Note: the PDK is modified. The flow below ran on ASAP7 with modified .lib files, in which the cells' delays, pin capacitances and power were randomly rescaled. The results are therefore not those of the original ASAP7. The other PDK files (.lef, .gds, wire RC) are unchanged.

==> config.mk <==
export PLATFORM = asap7
export DESIGN_NAME = fpaddsub_pipe
export DESIGN_NICKNAME = d
export VERILOG_FILES = /design/src/rtl/fpaddsub_pipe.sv
export SDC_FILE = /design/constraint.sdc
export NUM_CORES = 1
export LEC_CHECK = 0
export BUFFER_PORTS_ARGS = -buffer_cell BUFx2_ASAP7_75t_R
export CAP_MARGIN = 15
export CORE_ASPECT_RATIO = 1.5
export CORE_UTILIZATION = 49
export CORNER = TC
export DETAILED_ROUTE_END_ITERATION = 12
export MAX_ROUTING_LAYER = M5
export PLACE_DENSITY = 0.74
export SETUP_SLACK_MARGIN = 30.0
export SYNTH_ARGS = -nofsm -noshare
export SYNTH_HDL_FRONTEND = slang
export SYNTH_SLANG_ARGS = --single-unit
export TC_NLDM_LIB_FILES = /design/modified/asap7sc7p5t_AO_RVT_TT_nldm_211120.lib /design/modified/asap7sc7p5t_INVBUF_RVT_TT_nldm_220122.lib /design/modified/asap7sc7p5t_OA_RVT_TT_nldm_211120.lib /design/modified/asap7sc7p5t_SIMPLE_RVT_TT_nldm_211120.lib /design/modified/asap7sc7p5t_SEQ_RVT_TT_nldm_220123.lib
==> constraint.sdc <==
# times in ps, capacitances in fF
create_clock -name clk -period 4060 [get_ports clk]
set_clock_uncertainty 10 [all_clocks]
set_input_delay 812 -clock clk [delete_from_list [all_inputs] [get_ports clk]]
set_output_delay 812 -clock clk [all_outputs]
set_load 1 [all_outputs]
==> src/rtl/fpaddsub_pipe.sv <==
// rtl/fpaddsub_pipe.sv - three-stage pipelined IEEE-754 add/subtract with tag and exception flags
// Stages: S1 unpack/classify/swap/align, S2 significand add/sub, S3 normalise/round/pack.
// Ports: clk, rst_n (async active-low); in_valid/in_ready, a, b, sub, rmode, in_tag (request);
//        out_valid/out_ready, out, out_tag, out_flags {NV,OF,UF,NX} (response).
// Build option: FPADDSUB_FLAGS_EN enables the flag logic; otherwise out_flags is tied to zero.
module fpaddsub_pipe #(
    parameter int EXP_BIT = 8,
    parameter int MAN_BIT = 23,
    parameter int TAG_BIT = 4,
    parameter int N_BIT   = 1 + EXP_BIT + MAN_BIT
) (
    input  logic               clk,
    input  logic               rst_n,
    input  logic               in_valid,
    output logic               in_ready,
    input  logic [N_BIT-1:0]   a,
    input  logic [N_BIT-1:0]   b,
    input  logic               sub,
    input  logic [1:0]         rmode,
    input  logic [TAG_BIT-1:0] in_tag,
    output logic               out_valid,
    input  logic               out_ready,
    output logic [N_BIT-1:0]   out,
    output logic [TAG_BIT-1:0] out_tag,
    output logic [3:0]         out_flags
);
    // Significand with hidden bit plus guard/round/sticky.
    localparam int SW  = MAN_BIT + 4;
    localparam int LZW = $clog2(MAN_BIT + 5) + 1;
    localparam int XW  = (EXP_BIT + 2 > LZW) ? EXP_BIT + 2 : LZW;
    localparam logic [EXP_BIT-1:0] EMAX  = {EXP_BIT{1'b1}};
    localparam logic [EXP_BIT-1:0] EONE  = {{(EXP_BIT-1){1'b0}}, 1'b1};
    localparam logic [XW-1:0]      ONE_X = {{(XW-1){1'b0}}, 1'b1};
    localparam logic [XW-1:0]      EMAX_X = {{(XW-EXP_BIT){1'b0}}, EMAX};
    localparam logic [N_BIT-1:0]   QNAN = {1'b0, EMAX, 1'b1, {(MAN_BIT-1){1'b0}}};

    // Handshake chain: a stage accepts when empty or when its content moves on.
    logic v1_q, v2_q, out_valid_q;
    logic rdy1, rdy2, rdy3;
    assign rdy3      = !out_valid_q | out_ready;
    assign rdy2      = !v2_q | rdy3;
    assign rdy1      = !v1_q | rdy2;
    assign in_ready  = rdy1;
    assign out_valid = out_valid_q;

    // ---------------- S1: unpack, classify, swap, align ----------------
    logic               sa, sb;
    logic [EXP_BIT-1:0] ea, eb;
    logic [MAN_BIT-1:0] fa, fb;
    assign sa = a[N_BIT-1];
    assign sb = b[N_BIT-1] ^ sub;
    assign ea = a[N_BIT-2:MAN_BIT];
    assign eb = b[N_BIT-2:MAN_BIT];
    assign fa = a[MAN_BIT-1:0];
    assign fb = b[MAN_BIT-1:0];

    logic a_nan, b_nan, a_inf, b_inf;
    assign a_nan = (ea == EMAX) &  (|fa);
    assign b_nan = (eb == EMAX) &  (|fb);
    assign a_inf = (ea == EMAX) & ~(|fa);
    assign b_inf = (eb == EMAX) & ~(|fb);

    logic               swap, s_big;
    logic [EXP_BIT-1:0] e_big, e_sml, eb_eff, es_eff, diff;
    logic [MAN_BIT-1:0] f_big, f_sml;
    logic [SW-1:0]      m_big, m_sml, m_sml_al;
    logic [XW-1:0]      diff_x, sh_amt;
    logic [2*SW-1:0]    wide;
    assign swap   = b[N_BIT-2:0] > a[N_BIT-2:0];
    assign s_big  = swap ? sb : sa;
    assign e_big  = swap ? eb : ea;
    assign e_sml  = swap ? ea : eb;
    assign f_big  = swap ? fb : fa;
    assign f_sml  = swap ? fa : fb;
    // Subnormals use exponent 1 with a zero hidden bit.
    assign eb_eff = (e_big == '0) ? EONE : e_big;
    assign es_eff = (e_sml == '0) ? EONE : e_sml;
    assign m_big  = {(e_big != '0), f_big, 3'b000};
    assign m_sml  = {(e_sml != '0), f_sml, 3'b000};
    assign diff   = eb_eff - es_eff;
    assign diff_x = {{(XW-EXP_BIT){1'b0}}, diff};
    assign sh_amt = (diff_x > XW'(SW)) ? XW'(SW) : diff_x;
    // Bits shifted out land in the lower half and are jammed into the sticky bit.
    assign wide     = {m_sml, {SW{1'b0}}} >> sh_amt;
    assign m_sml_al = wide[2*SW-1:SW] | {{(SW-1){1'b0}}, |wide[SW-1:0]};

    logic             spec_d;
    logic [N_BIT-1:0] spec_res_d;
    always_comb begin
        spec_d     = 1'b1;
        spec_res_d = QNAN;
        if (a_nan | b_nan) begin
            spec_res_d = QNAN;
        end else if (a_inf & b_inf & (sa ^ sb)) begin
            spec_res_d = QNAN;
        end else if (a_inf) begin
            spec_res_d = {sa, EMAX, {MAN_BIT{1'b0}}};
        end else if (b_inf) begin
            spec_res_d = {sb, EMAX, {MAN_BIT{1'b0}}};
        end else begin
            spec_d = 1'b0;
        end
    end

    logic [TAG_BIT-1:0] s1_tag_q;
    logic [1:0]         s1_rm_q;
    logic               s1_spec_q, s1_sign_q, s1_esub_q;
    logic [N_BIT-1:0]   s1_spec_res_q;
    logic [EXP_BIT-1:0] s1_exp_q;
    logic [SW-1:0]      s1_ma_q, s1_mb_q;

    // ---------------- S2: effective add / subtract ----------------
    logic [SW:0]        sum_d;
    assign sum_d = s1_esub_q ? ({1'b0, s1_ma_q} - {1'b0, s1_mb_q})
                             : ({1'b0, s1_ma_q} + {1'b0, s1_mb_q});

    logic [TAG_BIT-1:0] s2_tag_q;
    logic [1:0]         s2_rm_q;
    logic               s2_spec_q, s2_sign_q, s2_esub_q;
    logic [N_BIT-1:0]   s2_spec_res_q;
    logic [EXP_BIT-1:0] s2_exp_q;
    logic [SW:0]        s2_sum_q;

    always_ff @(posedge clk) begin
        if (rdy1 & in_valid) begin
            s1_tag_q      <= in_tag;
            s1_rm_q       <= rmode;
            s1_spec_q     <= spec_d;
            s1_spec_res_q <= spec_res_d;
            s1_sign_q     <= s_big;
            s1_esub_q     <= sa ^ sb;
            s1_exp_q      <= eb_eff;
            s1_ma_q       <= m_big;
            s1_mb_q       <= m_sml_al;
        end
        if (rdy2 & v1_q) begin
            s2_tag_q      <= s1_tag_q;
            s2_rm_q       <= s1_rm_q;
            s2_spec_q     <= s1_spec_q;
            s2_spec_res_q <= s1_spec_res_q;
            s2_sign_q     <= s1_sign_q;
            s2_esub_q     <= s1_esub_q;
            s2_exp_q      <= s1_exp_q;
            s2_sum_q      <= sum_d;
        end
    end

    // ---------------- S3: normalise, round, pack ----------------
    logic [XW-1:0]      lzc, exp_x, nsh, exp_n, exp_r;
    logic [SW-1:0]      norm;
    logic               inexact, rup, hid, ovf, zero;
    logic [MAN_BIT+1:0] mant;
    logic [MAN_BIT-1:0] frac;
    logic [N_BIT-1:0]   res_d;

    always_comb begin
        lzc = XW'(SW);
        for (int i = 0; i < SW; i++) begin
            if (s2_sum_q[i]) lzc = XW'(SW - 1 - i);
        end
    end

    assign exp_x = {{(XW-EXP_BIT){1'b0}}, s2_exp_q};
    assign zero  = (s2_sum_q == '0);

    always_comb begin
        nsh = '0;
        if (s2_sum_q[SW]) begin
            norm  = {s2_sum_q[SW:2], s2_sum_q[1] | s2_sum_q[0]};
            exp_n = exp_x + ONE_X;
        end else begin
            // Left shift stops at exponent 1, which yields a subnormal.
            nsh   = (lzc < exp_x - ONE_X) ? lzc : exp_x - ONE_X;
            norm  = s2_sum_q[SW-1:0] << nsh;
            exp_n = exp_x - nsh;
        end
    end

    assign inexact = norm[2] | norm[1] | norm[0];
    always_comb begin
        case (s2_rm_q)
            2'b00:   rup = norm[2] & (norm[1] | norm[0] | norm[3]);
            2'b01:   rup = 1'b0;
            2'b10:   rup = inexact & s2_sign_q;
            default: rup = inexact & ~s2_sign_q;
        endcase
    end

    assign mant  = {1'b0, norm[SW-1:3]} + {{(MAN_BIT+1){1'b0}}, rup};
    assign hid   = mant[MAN_BIT+1] | mant[MAN_BIT];
    assign exp_r = mant[MAN_BIT+1] ? exp_n + ONE_X : exp_n;
    assign frac  = mant[MAN_BIT+1] ? mant[MAN_BIT:1] : mant[MAN_BIT-1:0];
    assign ovf   = hid & (exp_r >= EMAX_X);

    always_comb begin
        res_d = {s2_sign_q, (hid ? exp_r[EXP_BIT-1:0] : {EXP_BIT{1'b0}}), frac};
        if (s2_spec_q) begin
            res_d = s2_spec_res_q;
        end else if (zero) begin
            // Cancellation gives +0 except when rounding toward -inf.
            res_d = {(s2_esub_q ? (s2_rm_q == 2'b10) : s2_sign_q), {(N_BIT-1){1'b0}}};
        end else if (ovf) begin
            case ({s2_rm_q, s2_sign_q})
                3'b010, 3'b011, 3'b100, 3'b111:
                    res_d = {s2_sign_q, EMAX - EONE, {MAN_BIT{1'b1}}};
                default:
                    res_d = {s2_sign_q, EMAX, {MAN_BIT{1'b0}}};
            endcase
        end
    end

    logic [N_BIT-1:0]   out_q;
    logic [TAG_BIT-1:0] out_tag_q;
    assign out     = out_q;
    assign out_tag = out_tag_q;

    always_ff @(posedge clk or negedge rst_n) begin
        if (!rst_n) begin
            v1_q        <= 1'b0;
            v2_q        <= 1'b0;
            out_valid_q <= 1'b0;
            out_q       <= '0;
            out_tag_q   <= '0;
        end else begin
            if (rdy1) v1_q <= in_valid;
            if (rdy2) v2_q <= v1_q;
            if (rdy3) begin
                out_valid_q <= v2_q;
                if (v2_q) begin
                    out_q     <= res_d;
                    out_tag_q <= s2_tag_q;
                end
            end
        end
    end

`ifdef FPADDSUB_FLAGS_EN
    logic spec_nv_d, s1_nv_q, s2_nv_q;
    logic [3:0] flags_d, out_flags_q;
    // Quiet NaNs have the mantissa MSB set; only signalling NaNs raise NV.
    assign spec_nv_d = (a_nan | b_nan) ? ((a_nan & ~fa[MAN_BIT-1]) | (b_nan & ~fb[MAN_BIT-1]))
                                       : (a_inf & b_inf & (sa ^ sb));
    always_comb begin
        flags_d = {2'b00, ~hid & inexact, inexact};
        if (s2_spec_q)  flags_d = {s2_nv_q, 3'b000};
        else if (zero)  flags_d = 4'b0000;
        else if (ovf)   flags_d = 4'b0101;
    end
    always_ff @(posedge clk) begin
        if (rdy1 & in_valid) s1_nv_q <= spec_nv_d;
        if (rdy2 & v1_q)     s2_nv_q <= s1_nv_q;
    end
    always_ff @(posedge clk or negedge rst_n) begin
        if (!rst_n)           out_flags_q <= 4'b0000;
        else if (rdy3 & v2_q) out_flags_q <= flags_d;
    end
    assign out_flags = out_flags_q;
`else
    assign out_flags = 4'b0000;
`endif
endmodule
==> asap7_excerpts/config.mk <==
# From asap7/config.mk (excerpt)
# A value set with ?= is a default, which the design's own settings replace.
export DONT_USE_CELLS          = *x1p*_ASAP7* *xp*_ASAP7*
export DONT_USE_CELLS          += SDF* ICG*
export MIN_ROUTING_LAYER       ?= M2
export MIN_CLK_ROUTING_LAYER   ?= M4
export MAX_ROUTING_LAYER       ?= M7
==> asap7_excerpts/tech.lef <==
# From asap7/lef/asap7_tech_1x_201209.lef (excerpt)
LAYER M2
  TYPE ROUTING ;
  DIRECTION HORIZONTAL ;
  WIDTH 0.018 ;
  PITCH 0.045 0.036 ;
END M2
LAYER M3
  TYPE ROUTING ;
  DIRECTION VERTICAL ;
  PITCH 0.036 ;
  WIDTH 0.018 ;
END M3
LAYER M4
  TYPE ROUTING ;
  DIRECTION HORIZONTAL ;
  PITCH 0.048 ;
  WIDTH 0.024 ;
END M4
LAYER M5
  TYPE ROUTING ;
  DIRECTION VERTICAL ;
  PITCH 0.048 ;
  WIDTH 0.024 ;
END M5
LAYER M6
  TYPE ROUTING ;
  DIRECTION HORIZONTAL ;
  PITCH 0.064 ;
  WIDTH 0.032 ;
END M6
LAYER M7
  TYPE ROUTING ;
  DIRECTION VERTICAL ;
  PITCH 0.064 ;
  WIDTH 0.032 ;
  TYPE ROUTING ;
  DIRECTION VERTICAL ;
END M7
# From asap7/lef/asap7sc7p5t_28_R_1x_220121a.lef (excerpt)
SITE asap7sc7p5t
  CLASS CORE ;
  SIZE 0.054 BY 0.270 ;
END asap7sc7p5t
==> asap7_excerpts/setRC.tcl <==
# From asap7/setRC.tcl (excerpt)
# kohm/um and fF/um, for estimates until the routed wires are extracted.
set_layer_rc -layer M2 -resistance 4.62311E-02 -capacitance 1.84542E-01
set_layer_rc -layer M3 -resistance 3.63251E-02 -capacitance 1.53955E-01
set_layer_rc -layer M4 -resistance 2.03083E-02 -capacitance 1.89434E-01
set_layer_rc -layer M5 -resistance 1.93005E-02 -capacitance 1.71593E-01
set_layer_rc -layer M6 -resistance 1.18619E-02 -capacitance 1.76146E-01
set_layer_rc -layer M7 -resistance 1.25311E-02 -capacitance 1.47030E-01
set_wire_rc -signal -resistance 3.23151E-02 -capacitance 1.73323E-01
set_wire_rc -clock -resistance 5.13971E-02 -capacitance 1.44549E-01
==> asap7_excerpts/modified/cells.lib <==
/* modified .lib (not the original values) */
/* Excerpt of the modified library that the flow read. Cells: for some kinds of gate, the type with
   the most instances after synthesis of run 1. Some cells of the worst setup path after synthesis
   of run 1 are included. Delay tables are given for some arcs of that path, cut to the rows and
   columns near its slews and loads. Of an arc's conditions, only those that set its delay on the
   path are kept. The other tables are samples, cut to their first index points. Units and nominal
   conditions, the same in each file, are given once. Everything else is left out. */
/* /design/modified/asap7sc7p5t_AO_RVT_TT_nldm_211120.lib (modified) */
library (asap7sc7p5t_AO_RVT_TT_nldm_211120) {
  delay_model : table_lookup;
  capacitive_load_unit (1,ff);
  leakage_power_unit : "1pW";
  time_unit : "1ps";
  voltage_unit : "1V";
  nom_voltage : 0.7;
  lu_table_template (delay_template_7x7_x1) {
    variable_1 : input_net_transition;
    variable_2 : total_output_net_capacitance;
  }
  power_lut_template (power_template_7x7_x1) {
    variable_1 : input_transition_time;
    variable_2 : total_output_net_capacitance;
  }
  cell (AO21x1_ASAP7_75t_R) {
    area : 0.08748;
    leakage_power () {
      value : 97.0664;
    }
    pin (Y) {
      direction : output;
      function : "(A1 * A2) + (B)";
      timing () {
        related_pin : "B";
        timing_sense : positive_unate;
        timing_type : combinational;
        when : "(!A1 * A2)";
        cell_fall (delay_template_7x7_x1) {
          index_1 ("10, 20");
          index_2 ("1.44, 2.88, 5.76");
          values ( \
            "28.1231, 34.0182, 44.8572", \
            "30.9664, 36.8713, 47.7184" \
          );
        }
      }
      internal_power () {
        related_pin : "B";
        when : "(!A1 * !A2)";
        rise_power (power_template_7x7_x1) {
          index_1 ("5, 10, 20");
          index_2 ("0.72, 1.44, 2.88");
          values ( \
            "0.0646861, 0.0672806, 0.0694048", \
            "0.0620237, 0.0644717, 0.0666739", \
            "0.059415, 0.0614782, 0.0642573" \
          );
        }
      }
    }
    pin (A1) {
      direction : input;
      capacitance : 0.539344;
    }
    pin (A2) {
      direction : input;
      capacitance : 0.552919;
    }
    pin (B) {
      direction : input;
      capacitance : 0.553615;
    }
  }
}
/* /design/modified/asap7sc7p5t_INVBUF_RVT_TT_nldm_220122.lib (modified) */
library (asap7sc7p5t_INVBUF_RVT_TT_nldm_211120) {
  lu_table_template (delay_template_7x7_x1) {
    variable_1 : input_net_transition;
    variable_2 : total_output_net_capacitance;
  }
  cell (BUFx2_ASAP7_75t_R) {
    area : 0.0729;
    leakage_power () {
      value : 72.3058;
    }
    pin (Y) {
      direction : output;
      function : "A";
    }
    pin (A) {
      direction : input;
      capacitance : 0.726619;
    }
  }
  cell (BUFx3_ASAP7_75t_R) {
    area : 0.08748;
    pin (Y) {
      direction : output;
      function : "A";
      timing () {
        related_pin : "A";
        timing_sense : positive_unate;
        timing_type : combinational;
        cell_fall (delay_template_7x7_x1) {
          index_1 ("10, 20, 40");
          index_2 ("2.88, 5.76, 11.52, 23.04");
          values ( \
            "30.8496, 36.4854, 46.4943, 65.5404", \
            "36.3546, 41.9592, 51.7142, 70.7427", \
            "45.8364, 51.6269, 61.673, 80.5221" \
          );
        }
      }
    }
    pin (A) {
      direction : input;
      capacitance : 0.856242;
    }
  }
  cell (INVx1_ASAP7_75t_R) {
    area : 0.04374;
    leakage_power () {
      value : 29.6721;
    }
    pin (Y) {
      direction : output;
      function : "!A";
      timing () {
        related_pin : "A";
        timing_sense : negative_unate;
        timing_type : combinational;
        cell_rise (delay_template_7x7_x1) {
          index_1 ("5, 10, 20");
          index_2 ("0.72, 1.44, 2.88");
          values ( \
            "10.5679, 15.0571, 23.8305", \
            "13.31, 17.7723, 26.4887", \
            "17.7376, 23.361, 32.3818" \
          );
        }
      }
    }
    pin (A) {
      direction : input;
      capacitance : 0.818305;
    }
  }
}
/* /design/modified/asap7sc7p5t_OA_RVT_TT_nldm_211120.lib (modified) */
library (asap7sc7p5t_OA_RVT_TT_nldm_211120) {
  lu_table_template (delay_template_7x7_x1) {
    variable_1 : input_net_transition;
    variable_2 : total_output_net_capacitance;
  }
  power_lut_template (power_template_7x7_x1) {
    variable_1 : input_transition_time;
    variable_2 : total_output_net_capacitance;
  }
  cell (OA21x2_ASAP7_75t_R) {
    area : 0.10206;
    leakage_power () {
      value : 112.028;
    }
    pin (Y) {
      direction : output;
      function : "(A1 * B) + (A2 * B)";
      timing () {
        related_pin : "A1";
        timing_sense : positive_unate;
        timing_type : combinational;
        cell_fall (delay_template_7x7_x1) {
          index_1 ("40, 80");
          index_2 ("1.44, 2.88");
          values ( \
            "45.4567, 50.3872", \
            "55.1311, 60.3758" \
          );
        }
      }
      internal_power () {
        related_pin : "B";
        when : "(!A1 * A2)";
        rise_power (power_template_7x7_x1) {
          index_1 ("5, 10");
          index_2 ("1.44, 2.88");
          values ( \
            "0.118426, 0.124149", \
            "0.115901, 0.121452" \
          );
        }
      }
    }
    pin (A1) {
      direction : input;
      capacitance : 0.637887;
    }
    pin (A2) {
      direction : input;
      capacitance : 0.672625;
    }
    pin (B) {
      direction : input;
      capacitance : 0.658552;
    }
  }
}
/* /design/modified/asap7sc7p5t_SIMPLE_RVT_TT_nldm_211120.lib (modified) */
library (asap7sc7p5t_SIMPLE_RVT_TT_nldm_211120) {
  lu_table_template (delay_template_7x7_x1) {
    variable_1 : input_net_transition;
    variable_2 : total_output_net_capacitance;
  }
  cell (AND2x2_ASAP7_75t_R) {
    area : 0.08748;
    leakage_power () {
      value : 145.292;
    }
    pin (Y) {
      direction : output;
      function : "(A * B)";
      timing () {
        related_pin : "A";
        timing_sense : positive_unate;
        timing_type : combinational;
        cell_fall (delay_template_7x7_x1) {
          index_1 ("20, 40, 80");
          index_2 ("1.44, 2.88");
          values ( \
            "45.5011, 51.0714", \
            "57.3878, 63.1184", \
            "75.1972, 81.3507" \
          );
        }
      }
    }
    pin (A) {
      direction : input;
      capacitance : 0.454326;
    }
    pin (B) {
      direction : input;
      capacitance : 0.494743;
    }
  }
  cell (MAJx2_ASAP7_75t_R) {
    area : 0.13122;
    leakage_power () {
      value : 108.153;
    }
    pin (Y) {
      direction : output;
      function : "(A * B) + (A * C) + (B * C)";
      timing () {
        related_pin : "A";
        timing_sense : positive_unate;
        timing_type : combinational;
        cell_rise (delay_template_7x7_x1) {
          index_1 ("5, 10");
          index_2 ("1.44, 2.88");
          values ( \
            "30.7472, 36.2032", \
            "32.8402, 38.2853" \
          );
        }
      }
    }
    pin (A) {
      direction : input;
      capacitance : 0.561761;
    }
    pin (B) {
      direction : input;
      capacitance : 1.06005;
    }
    pin (C) {
      direction : input;
      capacitance : 0.901469;
    }
  }
  cell (NAND2x1_ASAP7_75t_R) {
    area : 0.08748;
    leakage_power () {
      value : 86.6737;
    }
    pin (Y) {
      direction : output;
      function : "(!A) + (!B)";
    }
    pin (A) {
      direction : input;
      capacitance : 0.970379;
    }
    pin (B) {
      direction : input;
      capacitance : 0.970524;
    }
  }
  cell (NAND3x1_ASAP7_75t_R) {
    area : 0.16038;
    pin (Y) {
      direction : output;
      function : "(!A) + (!B) + (!C)";
      timing () {
        related_pin : "A";
        timing_sense : negative_unate;
        timing_type : combinational;
        cell_fall (delay_template_7x7_x1) {
          index_1 ("40, 80, 160");
          index_2 ("1.44, 2.88, 5.76, 11.52");
          values ( \
            "23.7648, 32.1993, 45.4533, 68.0118", \
            "29.3563, 40.9198, 58.665, 85.9795", \
            "35.3398, 51.0349, 75.1718, 111.73" \
          );
        }
      }
    }
    pin (A) {
      direction : input;
      capacitance : 1.26771;
    }
    pin (B) {
      direction : input;
      capacitance : 1.23512;
    }
    pin (C) {
      direction : input;
      capacitance : 1.18384;
    }
  }
  cell (NOR2x1_ASAP7_75t_R) {
    area : 0.08748;
    leakage_power () {
      value : 45.9552;
    }
    pin (Y) {
      direction : output;
      function : "(!A * !B)";
      timing () {
        related_pin : "A";
        timing_sense : negative_unate;
        timing_type : combinational;
        cell_rise (delay_template_7x7_x1) {
          index_1 ("5, 10, 20");
          index_2 ("0.72, 1.44, 2.88");
          values ( \
            "13.5794, 17.6844, 25.7713", \
            "15.7793, 19.9168, 28.0457", \
            "19.2723, 23.8761, 32.0487" \
          );
        }
      }
    }
    pin (A) {
      direction : input;
      capacitance : 1.38188;
    }
    pin (B) {
      direction : input;
      capacitance : 1.40371;
    }
  }
  cell (OR3x1_ASAP7_75t_R) {
    area : 0.08748;
    leakage_power () {
      value : 70.1384;
    }
    pin (Y) {
      direction : output;
      function : "(A) + (B) + (C)";
      timing () {
        related_pin : "A";
        timing_sense : positive_unate;
        timing_type : combinational;
        cell_fall (delay_template_7x7_x1) {
          index_1 ("40, 80, 160");
          index_2 ("0.72, 1.44, 2.88, 5.76");
          values ( \
            "49.1793, 54.3147, 62.6835, 77.0773", \
            "60.6148, 65.8722, 74.4776, 89.4095", \
            "77.068, 82.672, 91.5394, 106.185" \
          );
        }
      }
    }
    pin (A) {
      direction : input;
      capacitance : 0.733471;
    }
    pin (B) {
      direction : input;
      capacitance : 0.685797;
    }
    pin (C) {
      direction : input;
      capacitance : 0.686152;
    }
  }
  cell (TIEHIx1_ASAP7_75t_R) {
    area : 0.04374;
    leakage_power () {
      value : 0.596246;
    }
    pin (H) {
      direction : output;
      function : "1";
    }
  }
  cell (XNOR2x2_ASAP7_75t_R) {
    area : 0.16038;
    leakage_power () {
      value : 215.249;
    }
    pin (Y) {
      direction : output;
      function : "(A * B) + (!A * !B)";
      timing () {
        related_pin : "B";
        timing_sense : negative_unate;
        timing_type : combinational;
        when : "!A";
        cell_rise (delay_template_7x7_x1) {
          index_1 ("40, 80");
          index_2 ("1.44, 2.88, 5.76");
          values ( \
            "36.9156, 40.1518, 46.0384", \
            "43.616, 46.8594, 52.7085" \
          );
        }
      }
    }
    pin (A) {
      direction : input;
      capacitance : 1.06019;
    }
    pin (B) {
      direction : input;
      capacitance : 1.02498;
    }
  }
}
/* /design/modified/asap7sc7p5t_SEQ_RVT_TT_nldm_220123.lib (modified) */
library (asap7sc7p5t_SEQ_RVT_TT_nldm_220123) {
  lu_table_template (delay_template_7x7) {
    variable_1 : input_net_transition;
    variable_2 : total_output_net_capacitance;
  }
  power_lut_template (passive_power_template_7x1) {
    variable_1 : input_transition_time;
  }
  cell (DFFHQNx1_ASAP7_75t_R) {
    area : 0.2916;
    leakage_power () {
      value : 179.195;
    }
    pin (QN) {
      direction : output;
      function : "IQN";
      timing () {
        related_pin : "CLK";
        timing_sense : non_unate;
        timing_type : rising_edge;
        cell_rise (delay_template_7x7) {
          index_1 ("5, 10, 20");
          index_2 ("0.72, 1.44, 2.88");
          values ( \
            "47.3545, 52.2761, 60.2918", \
            "49.0974, 54.0246, 62.0421", \
            "52.3883, 57.3169, 65.3335" \
          );
        }
      }
    }
    pin (CLK) {
      direction : input;
      capacitance : 0.450999;
      internal_power () {
        when : "(!D * !QN)";
        fall_power (passive_power_template_7x1) {
          index_1 ("5, 10");
          values ( \
            "0.631221, 0.627446" \
          );
        }
      }
    }
    pin (D) {
      direction : input;
      capacitance : 0.530881;
    }
    ff (IQN,IQNN) {
      clocked_on : "CLK";
      next_state : "!D";
    }
  }
}
(results with the modified .lib)
# == Use of the excerpt's cells after synthesis of run 1 ==
# synth_cells_by_type
cell_type,n,area_um2
AO21x1,189,16.534
INVx1,178,7.786
OA21x2,128,13.064
NAND2x1,121,10.585
DFFHQNx1,117,34.117
AND2x2,114,9.973
BUFx2,113,8.238
OR3x1,106,9.273
NOR2x1,70,6.124
XNOR2x2,61,9.783
MAJx2,43,5.642
NAND3x1,15,2.406
BUFx3,6,0.525
TIEHIx1,1,0.044
types not in the excerpt (40),823,114.511
total,2085,248.604

# == Slew, load and delay along the worst setup path after synthesis of run 1 ==
# Ideal clock, no wire load.
# synth_path_start
path_kind,input port to flip-flop
port_arrival_ps,812.0
# synth_path_arcs
cell_type,arc,edges,input_transition_ps,load_fF,arc_delay_ps,t_out_ps
BUFx2,A to Y,fall to fall,0.0,6.72,40.0,852.0
XNOR2x2,B to Y,fall to rise,40.1,1.72,37.6,889.6
AND4x1,D to Y,rise to rise,14.3,1.65,65.1,954.7
NAND3x1,A to Y,rise to fall,40.5,4.93,41.8,996.4
OR3x1,A to Y,fall to fall,57.2,0.86,55.1,1051.5
BUFx3,A to Y,fall to fall,19.7,6.52,43.1,1094.6
OR2x2,A to Y,fall to fall,28.8,0.50,37.9,1132.5
AND4x1,C to Y,fall to fall,12.6,0.73,32.6,1165.1
BUFx2,A to Y,fall to fall,17.8,6.17,47.9,1213.1
OR3x1,C to Y,fall to fall,37.6,2.26,58.0,1271.1
AO22x1,B1 to Y,fall to fall,32.6,1.70,42.2,1313.2
OA31x2,A1 to Y,fall to fall,20.0,5.65,51.8,1365.0
OA21x2,A2 to Y,fall to fall,38.3,1.70,48.5,1413.5
OA31x2,A2 to Y,fall to fall,18.1,6.82,54.1,1467.6
OA21x2,A1 to Y,fall to fall,43.5,0.73,43.8,1511.4
BUFx2,A to Y,fall to fall,13.7,7.23,48.4,1559.8
OR3x1,A to Y,fall to fall,42.7,5.11,74.6,1634.5
BUFx2,A to Y,fall to fall,58.3,6.59,66.6,1701.1
OA211x2,A1 to Y,fall to fall,41.4,0.55,53.7,1754.8
AO21x1,B to Y,fall to fall,19.4,1.88,32.6,1787.4
AND2x2,A to Y,fall to fall,20.1,1.37,45.3,1832.6
OR4x1,C to Y,fall to fall,21.3,0.63,54.3,1886.9
OR5x1,E to Y,fall to fall,18.7,1.22,71.9,1958.8
OA31x2,A3 to Y,fall to fall,28.0,1.22,41.3,2000.1
OA31x2,A3 to Y,fall to fall,19.4,0.53,35.8,2035.8
# synth_capture
arrival_time_ps,2035.8
required_ps,4042.6
slack_ps,2006.8

(results with the modified .lib)
==> flow_summary_export.csv, run 1 <==
group,metric,value,unit
run_status,status,"finished clean",
layout,syn2layout_area_growth,6.13,%
grt,grt_start_max_net_pins,49,
floorplan,dieArea,603,um2
synth,syn_area,249,um2
run,maxCapViolations,0,
clock_network,clock_latency,147,ps
grt,grt_pass1_vias,18300,
floorplan,num_rows,101,
placed_design,port_buffers,112,
power,power_density,1250,mW/mm2
synth,yosysTopAreaCell,"DFFHQNx1",
drt,drtAntennaViolNets,0,
placed_design,dpl.hpwl,4970,um
floorplan,coreArea,501,um2
placed_design,dp.cells,2329,
sta,final-setup-viol-count,0,
sta,tns,0,ps
clock_network,hold_buffers,0,
placed_design,globalplace.congestion,0.763,
sta,fin_crit,2329,ps
synth,synth_area_leaders,"DFFHQNx1 (14%), AO21x1 (6.7%), DFFASRHQNx1 (5.9%), OA21x2 (5.3%), NAND2x1 (4.3%)",
worst_setup_path,cp_max_fo,48,
synth,yosys.area.top_type_share,13.7,%
worst_setup_path,endpoint_kind,"flip-flop",
synth,ys_ff_latch,156,
synth,ys_warn_count,1,
clock_network,clockRootBuffer,"BUFx8",
layout,antenna_cells,0,
sta,worstMarginPinSlew,300,ps
worst_setup_path,crit_slowest_cell,"AND3x1",
synth,synth_ff_type,"DFFHQNx1",
drt,routed_wl,6160,um
clock_network,clk_pin_slew,24,ps
grt,gr-total-overflow,0,
grt,grt_pass1_wl,9390,um
worst_setup_path,crit_top_cell,"OA31x2",
sta,slew_violations,0,
sta,rsz0062_at_grt,"false",
worst_setup_path,arrival,2441,ps
clock_network,cts_setup_buffers,0,
sta,slew_headroom,6.20,%
synth,postSynthAreaPerCell,0.119,um2
drt,avgRoutedWirePerCell,2.61,um
layout,final_cell_mix,"AO21x1 (188), INVx1 (177), OA21x2 (128)",
drt,vias,20200,
layout,final_common_cell,"AO21x1",
floorplan,dieWidth,20.4,um
synth,synth_cell_type_count,54,
clock_network,cts_resized,0,
layout,final_cells,2361,
clock_network,cts_tree,"built",
floorplan,ios,117,
clock_network,htreeDepth,4,
worst_setup_path,path_cells,"BUFx2 -> XNOR2x2 -> AND3x1 -> NAND3x1 -> OR3x1 -> OR2x2 -> INVx1 -> OR3x1 -> AO22x1 -> OA31x2 -> OA21x2 -> OA31x2 -> OAI21x1 -> AND3x1 -> AO211x2 -> OA211x2 -> NOR3x1 -> OR4x1 -> OR5x1 -> OA31x2 -> OA31x2",
drt,vias_per_cell,8.57,
floorplan,die_y,29.6,um
synth,ys_seq_area_share,19.7,%
worst_setup_path,critical_path_buf_inv_count,2,
drt,drt_iter0_markers,443,
synth,synth-async-reset-ratio,25.0,%
layout,drive_above_1_share,37.0,%
sta,min_period_over_period,57.4,%
floorplan,initial_core_util,49.7,%
sta,clock.fmax,429,MHz
drt,drc,0,
sta,finalHoldViolations,0,
worst_hold_path,hold_class,"reg -> reg",
worst_setup_path,crit_family,"simple AND/OR/NAND/NOR gates",
worst_setup_path,cp-start-kind,"input port",
drt,firstDrtPassIters,6,
grt,grt_usage,15.8,%
power,peakVddDrop,0.000593,V
worst_setup_path,crit_type,"in -> reg",
synth,netlist_instances,2085,
clock_network,clockBufferDepth,2,
power,power_leakage,160,nW
worst_setup_path,cp.required,4172,ps
clock_network,clock_sinks,156,
clock_network,cts_made_buffers,17,
layout,fin_nets,2227,
worst_setup_path,slowest_delay,203,ps
layout,fill_cells,2545,
where the power goes:
part           total (mW)  internal, mW  switching [mW]  leakage, nW
registers          0.0961        0.0718          0.0243         26.0
logic               0.173        0.0791          0.0941          128
clock network      0.0604        0.0339          0.0264         5.80
per-layer routing:
metal / part of all wire [%] / wire, um / track usage, % / vias to the layer above
M1: - / - / - / 7707
M2: 32 / 1990 / 23.0 / 11200
M3: 57 / 3500 / 29.2 / 1209
M4: 6.4 / 397 / 1.47 / 170
M5: 4.4 / 273 / 4.11 / 0
M6: 0 / 0 / - / 0
M7: 0 / 0 / - / -
flip-flops by register name, indices dropped and copies added, names as in the netlist, 4 cells and up:
| name | count |
|---|---|
| out | 32 |
| out_tag | 4 |
| s1_exp_q | 8 |
| s1_ma_q | 24 |
| s1_mb_q | 27 |
| s1_tag_q | 4 |
| s2_exp_q | 8 |
| s2_sum_q | 28 |
| s2_tag_q | 4 |
synth_stat cells (19+ instances only):
cell         number
AO221x1          33
DFFASRHQNx1      39
NAND2x1         121
OR3x1           106
AND4x1           23
OR5x1            20
XOR2x2           36
OAI21x1          34
OR2x2            70
XNOR2x2          61
AND3x1          110
OAI22x1          28
OR4x1            46
INVx1           178
AO21x1          189
AND2x2          114
OA211x2          82
DFFHQNx1        117
NOR2x1           70
AO31x2           23
AO22x1           35
AO32x1           23
OA21x2          128
AOI21x1          77
AO211x2          19
MAJx2            43
BUFx2           113
per-stage QoR:
step                      hold WS [ps]  setup slack (ps)  utilization (%)  cell area (um2)  power (mW)
after floorplan                   42.4              2007                -              250       0.243
after global placement            45.1              1661             51.1              256       0.267
after detailed placement          44.6              1641             51.1              256       0.269
after CTS                         44.6              1771             52.7              264       0.328
after global routing              47.6              1711             52.7              264       0.339
final                             43.8              1731             52.7              264       0.330
path summary, 6_finish.rpt:
kind | from | endpoint | slack (ps) | cells after the start
setup / recovery | b[24] | s1_mb_q[0] | 1731 | 21
hold / removal | s1_sign_q | s1_sign_q | 44 | 1
setup reg to reg | s2_sum_q[16] | out[23] | 2183 | 29
hold reg to reg | s1_sign_q | s1_sign_q | 44 | 1
max in group asynchronous | rst_n | v1_q | 3268 | 1
min in group asynchronous | rst_n | out[8] | 711 | 1
layout make-up:
| class | count | area [um2] | area share, % |
|---|---|---|---|
| clock buffer | 19 | 5.72 | 2.17 |
| clock inverter | 13 | 2.43 | 0.923 |
| inverter | 181 | 7.98 | 3.02 |
| multi-input combinational | 1618 | 181 | 68.8 |
| sequential | 156 | 48.9 | 18.5 |
| tap | 202 | 5.89 | 2.23 |
| tie | 43 | 1.88 | 0.713 |
| timing repair buffer | 129 | 9.65 | 3.66 |
logic make-up (layout without fill, tap and decap cells):
| logic type | Yosys count | count (layout) | synth area share (%) |
|---|---|---|---|
| AO/OA/AOI/OAI | 748 | 748 | 36.7 |
| XOR/XNOR | 98 | 98 | 6.33 |
| adder cells (fa/ha/maj) | 49 | 49 | 2.76 |
| buffers and inverters | 309 | 342 | 7.34 |
| flip-flops | 156 | 156 | 19.7 |
| other | 2 | 43 | 0.0352 |
| AND/OR/NAND/NOR | 723 | 723 | 27.1 |
Power figures use the tool's default switching activity.
==> inputs of run 2 (changes only) <==
- PLACE_DENSITY: 0.74 -> 0.76
- clock period: 4060 -> 2110 ps (I/O delays scaled with it)
(results with the modified .lib)
==> flow_summary_export.csv, run 2 (same netlist as run 1, synthesis figures left out) <==
group,metric,value,unit
run_status,status,"finished clean",
power,peakVddDrop,0.00104,V
clock_network,cts_setup_buffers,0,
layout,antenna_cells,0,
clock_network,clk_pin_slew,24,ps
grt,grt_usage,15.6,%
sta,fin_crit,1834,ps
placed_design,port_buffers,112,
worst_setup_path,arrival,1945,ps
worst_setup_path,cp.required,2221,ps
worst_setup_path,cp_max_fo,33,
layout,final_cell_mix,"AO21x1 (188), INVx1 (177), OA21x2 (128)",
placed_design,dpl.hpwl,4950,um
drt,drc,0,
sta,finalHoldViolations,0,
sta,slew_headroom,8.57,%
sta,clock.fmax,545,MHz
sta,worst_hold_slack,45.7,ps
layout,fin_nets,2227,
worst_hold_path,hold_class,"reg -> reg",
clock_network,cts_made_buffers,17,
clock_network,clockRootBuffer,"BUFx8",
floorplan,die_y,29.6,um
sta,worstMarginPinSlew,293,ps
worst_setup_path,endpoint_kind,"flip-flop",
sta,final-setup-viol-count,0,
floorplan,dieWidth,20.4,um
worst_hold_path,hold_path_depth,1,
sta,tns,0,ps
grt,grt_pass1_wl,9380,um
grt,grt_start_max_net_pins,48,
run,maxCapViolations,0,
clock_network,clock_latency,146,ps
drt,drt_iter0_markers,422,
worst_hold_path,whs_endpoint,"s1_sign_q",
floorplan,coreArea,501,um2
power,power_leakage,160,nW
clock_network,cts_resized,0,
worst_setup_path,reg2reg_depth,29,
floorplan,dieArea,603,um2
floorplan,ios,117,
worst_setup_path,regToRegSetupSlack,330,ps
sta,rsz0062_at_grt,"false",
power,power_density,2390,mW/mm2
clock_network,clock_sinks,156,
clock_network,htreeDepth,4,
drt,vias,20100,
clock_network,clockBufferDepth,2,
floorplan,initial_core_util,49.7,%
layout,largest_reg_flops,32,
drt,drtAntennaViolNets,0,
worst_setup_path,cp-start-kind,"input port",
floorplan,num_rows,101,
grt,gr-total-overflow,0,
worst_setup_path,crit_type,"in -> reg",
layout,syn2layout_area_growth,6.08,%
worst_hold_path,worstHoldStart,"s1_sign_q",
drt,routed_wl,6100,um
drt,avgRoutedWirePerCell,2.58,um
clock_network,cts_tree,"built",
grt,grt_pass1_vias,18600,
layout,fill_cells,2640,
placed_design,globalplace.congestion,0.753,
layout,drive_above_1_share,37.0,%
layout,final_common_cell,"AO21x1",
worst_setup_path,timing.rr.end,"out[20]",
sta,slew_violations,0,
sta,min_period_over_period,86.9,%
drt,vias_per_cell,8.53,
worst_setup_path,r2r_start,"s2_sum_q[12]",
drt,firstDrtPassIters,7,
clock_network,hold_buffers,0,
run 2: cell types whose count changed in the layout (fill, tap and decap cells not counted):
cell	previous run	this run
BUFx10	2	1
INVx3	1	2
run 2: layout make-up:
class                   instances  area [um2]  share of cell area (%)
multi-input cells            1618         181                    68.8
clock buffers                  18        5.51                    2.09
repair buffers                129        9.65                    3.66
well taps                     202        5.89                    2.23
inverters                     181        7.98                    3.02
clock inverters                14        2.51                   0.951
tie cells                      43        1.88                   0.713
flip-flops and latches        156        48.9                    18.5
run 2: per-layer routing:
metal  share of wire, %  track usage, %  wire, um  up-vias
M1                    -               -         -     7707
M2                   31            22.7      1920    10900
M3                   55            28.5      3380     1290
M4                  7.4            1.55       452      215
M5                  5.7            4.82       347        0
M6                    0               -         0        0
M7                    0               -         0        -
run 2: power breakdown:
| part | leakage (nW) | internal, mW | switching, mW | total, mW |
|---|---|---|---|---|
| logic | 128 | 0.152 | 0.181 | 0.333 |
| clock network | 5.68 | 0.0634 | 0.0500 | 0.113 |
| registers | 26.0 | 0.138 | 0.0462 | 0.184 |
| total | 160 | 0.354 | 0.277 | 0.631 |
run 2: worst max-delay path by stage:
| stage | startpoint | to | slack, ps |
|---|---|---|---|
| 3_3_place_gp | b[24] | s1_mb_q[0] | 188 |
| 4_1_cts | b[24] | s1_mb_q[0] | 304 |
| 2_1_floorplan | b[28] | s1_mb_q[0] | 447 |
| 6_report | b[24] | s1_mb_q[0] | 276 |
| 3_5_place_dp | b[24] | s1_mb_q[0] | 172 |
| 5_1_grt | b[24] | s1_mb_q[0] | 243 |
run 2: stage by stage:
stage	cell area, um2	std cells	util, %	total power [mW]	setup slack, ps
2_1_floorplan	250	2126	-	0.468	447
3_3_place_gp	256	2329	51.1	0.513	188
3_5_place_dp	256	2329	51.1	0.517	172
4_1_cts	264	2361	52.7	0.628	304
5_1_grt	264	2361	52.7	0.649	243
6_report	264	2361	52.7	0.631	276
run 2: critical path: stages:
cell and delay, ps:
BUFx2 43, XNOR2x2 51, AND3x1 59, NAND3x1 77, OR3x1 81, NOR2x1 68
OR5x1 127, BUFx3 93, AO21x1 47, NAND2x1 30, AO31x2 43, OA21x2 44
OA31x2 63, OR3x1 92, AND3x1 194, AO211x2 90, OA211x2 50, NOR3x1 36
OR4x1 67, OR5x1 73, OA31x2 41, OA31x2 36
==> inputs of run 3 (changes only) <==
- PLACE_DENSITY: 0.76 -> default
- PLACE_DENSITY_LB_ADDON: default -> 0.1
(results with the modified .lib)
==> flow_summary_export.csv, run 3 (same netlist as run 1, synthesis figures left out) <==
group,metric,value,unit
run_status,status,"finished clean",
grt,gr-total-overflow,0,
worst_setup_path,cp_max_fo,48,
clock_network,cts_setup_buffers,0,
floorplan,dieArea,603,um2
sta,clock.fmax,535,MHz
power,power_leakage,161,nW
layout,drive_above_1_share,37.1,%
placed_design,dp.cells,2333,
sta,tns,0,ps
drt,drc,0,
drt,vias,19900,
floorplan,dieWidth,20.4,um
grt,grt_pass1_vias,18400,
worst_setup_path,slowest_delay,154,ps
worst_setup_path,r2r_start,"s2_sum_q[12]",
clock_network,clockBufferDepth,2,
sta,rsz0062_at_grt,"false",
sta,worstMarginPinSlew,272,ps
clock_network,clockRootBuffer,"BUFx8",
grt,grt_pass1_wl,9860,um
placed_design,dpl.hpwl,5330,um
layout,syn2layout_area_growth,6.17,%
power,peakVddDrop,0.00124,V
worst_setup_path,crit_slowest_cell,"OR2x2",
layout,final_common_cell,"AO21x1",
drt,routed_wl,6510,um
layout,antenna_cells,0,
drt,avgRoutedWirePerCell,2.75,um
run,maxCapViolations,0,
layout,fin_nets,2231,
placed_design,place_worst_setup_slack,144,ps
drt,drtAntennaViolNets,0,
grt,grt_usage,16.8,%
placed_design,placed_area,256,um2
clock_network,hold_buffers,0,
floorplan,die_y,29.6,um
sta,final-setup-viol-count,0,
clock_network,clock_sinks,156,
worst_setup_path,cp-startpoint,"b[24]",
drt,firstDrtPassIters,4,
layout,fin_area,264,um2
floorplan,initial_core_util,49.7,%
worst_hold_path,worstHoldStart,"s1_sign_q",
worst_setup_path,endpoint_kind,"flip-flop",
worst_setup_path,arrival,1980,ps
worst_setup_path,cp-start-kind,"input port",
drt,wl_m2,2080,um
drt,highest_layer,"M5",
drt,dr_wl_m3,3800,um
worst_setup_path,path_cells,"BUFx2 -> XNOR2x2 -> AND3x1 -> NAND3x1 -> OR3x1 -> OR2x2 -> INVx1 -> OR3x1 -> NAND2x1 -> AO22x1 -> AND2x2 -> OA31x2 -> NOR3x1 -> OR4x1 -> BUFx3 -> AND2x2 -> AND2x2 -> OR4x1 -> OR5x1 -> OA31x2 -> OA31x2",
sta,slew_violations,0,
worst_setup_path,cp.required,2220,ps
clock_network,cts_made_buffers,17,
drt,wl_m4,348,um
layout,final_cell_mix,"AO21x1 (188), INVx1 (177), OA21x2 (128)",
clock_network,clk_pin_slew,23,ps
drt,drt_iter0_markers,428,
sta,min_period_over_period,88.6,%
sta,fin_crit,1869,ps
worst_setup_path,crit_type,"in -> reg",
placed_design,globalplace.congestion,0.730,
clock_network,cts_resized,0,
drt,vias_per_cell,8.43,
clock_network,clock_latency,144,ps
sta,finalHoldViolations,0,
clock_network,htreeDepth,4,
layout,final_cells,2365,
power,power_density,2430,mW/mm2
layout,largest_reg_flops,32,
floorplan,num_rows,101,
clock_network,cts_tree,"built",
placed_design,port_buffers,112,
sta,slew_headroom,14.9,%
worst_hold_path,hold_class,"reg -> reg",
grt,grt_start_max_net_pins,66,
sta,fin_ws,241,ps
floorplan,coreArea,501,um2
floorplan,ios,117,
-- run 3: metal layers --
layer,GRT usage [%],vias to the layer above
M3,32.1,992
M6,-,0
M2,23.6,11100
M1,-,7715
M7,-,-
M5,4.03,0
M4,1.75,168
-- run 3: path summary, 6_finish.rpt --
| check | to | slack (ps) | depth (start not counted) |
|---|---|---|---|
| max reg2reg | out[13] | 261 | 30 |
| max | s1_mb_q[0] | 241 | 21 |
| min reg2reg | s1_sign_q | 45 | 1 |
| max in group asynchronous | out_tag[0] | 1704 | 1 |
| min in group asynchronous | out[19] | 318 | 1 |
| min | s1_sign_q | 45 | 1 |
-- run 3: cell type report --
cell class                 count  area [um2]
clock buffer                  23        6.78
clock inverter                 9        1.06
fill                        2794         237
inverter                     181        7.98
multi-input combinational   1618         181
sequential                   156        48.9
tap                          202        5.89
tie                           43        1.88
timing repair buffer         133        10.1
-- run 3: metrics by stage --
step / power [mW] / hold slack, ps / util [%]
final: 0.642 / 45.3 / 52.7
after floorplan: 0.468 / 42.4 / -
after global placement: 0.520 / 44.5 / 51.2
after global routing: 0.662 / 47.5 / 52.7
after detailed placement: 0.522 / 45.9 / 51.2
after CTS: 0.641 / 45.8 / 52.7
-- run 3: critical path, delay by kind of cell --
family,cells,cell delay (ps)
compound gates,4,186
xor+xnor,1,51
buf+inv,3,279
simple gates,13,1015
-- run 3: report_power, final --
group / internal, mW / switching, mW
registers: 0.138 / 0.0465
logic: 0.152 / 0.184
clock network: 0.0744 / 0.0465
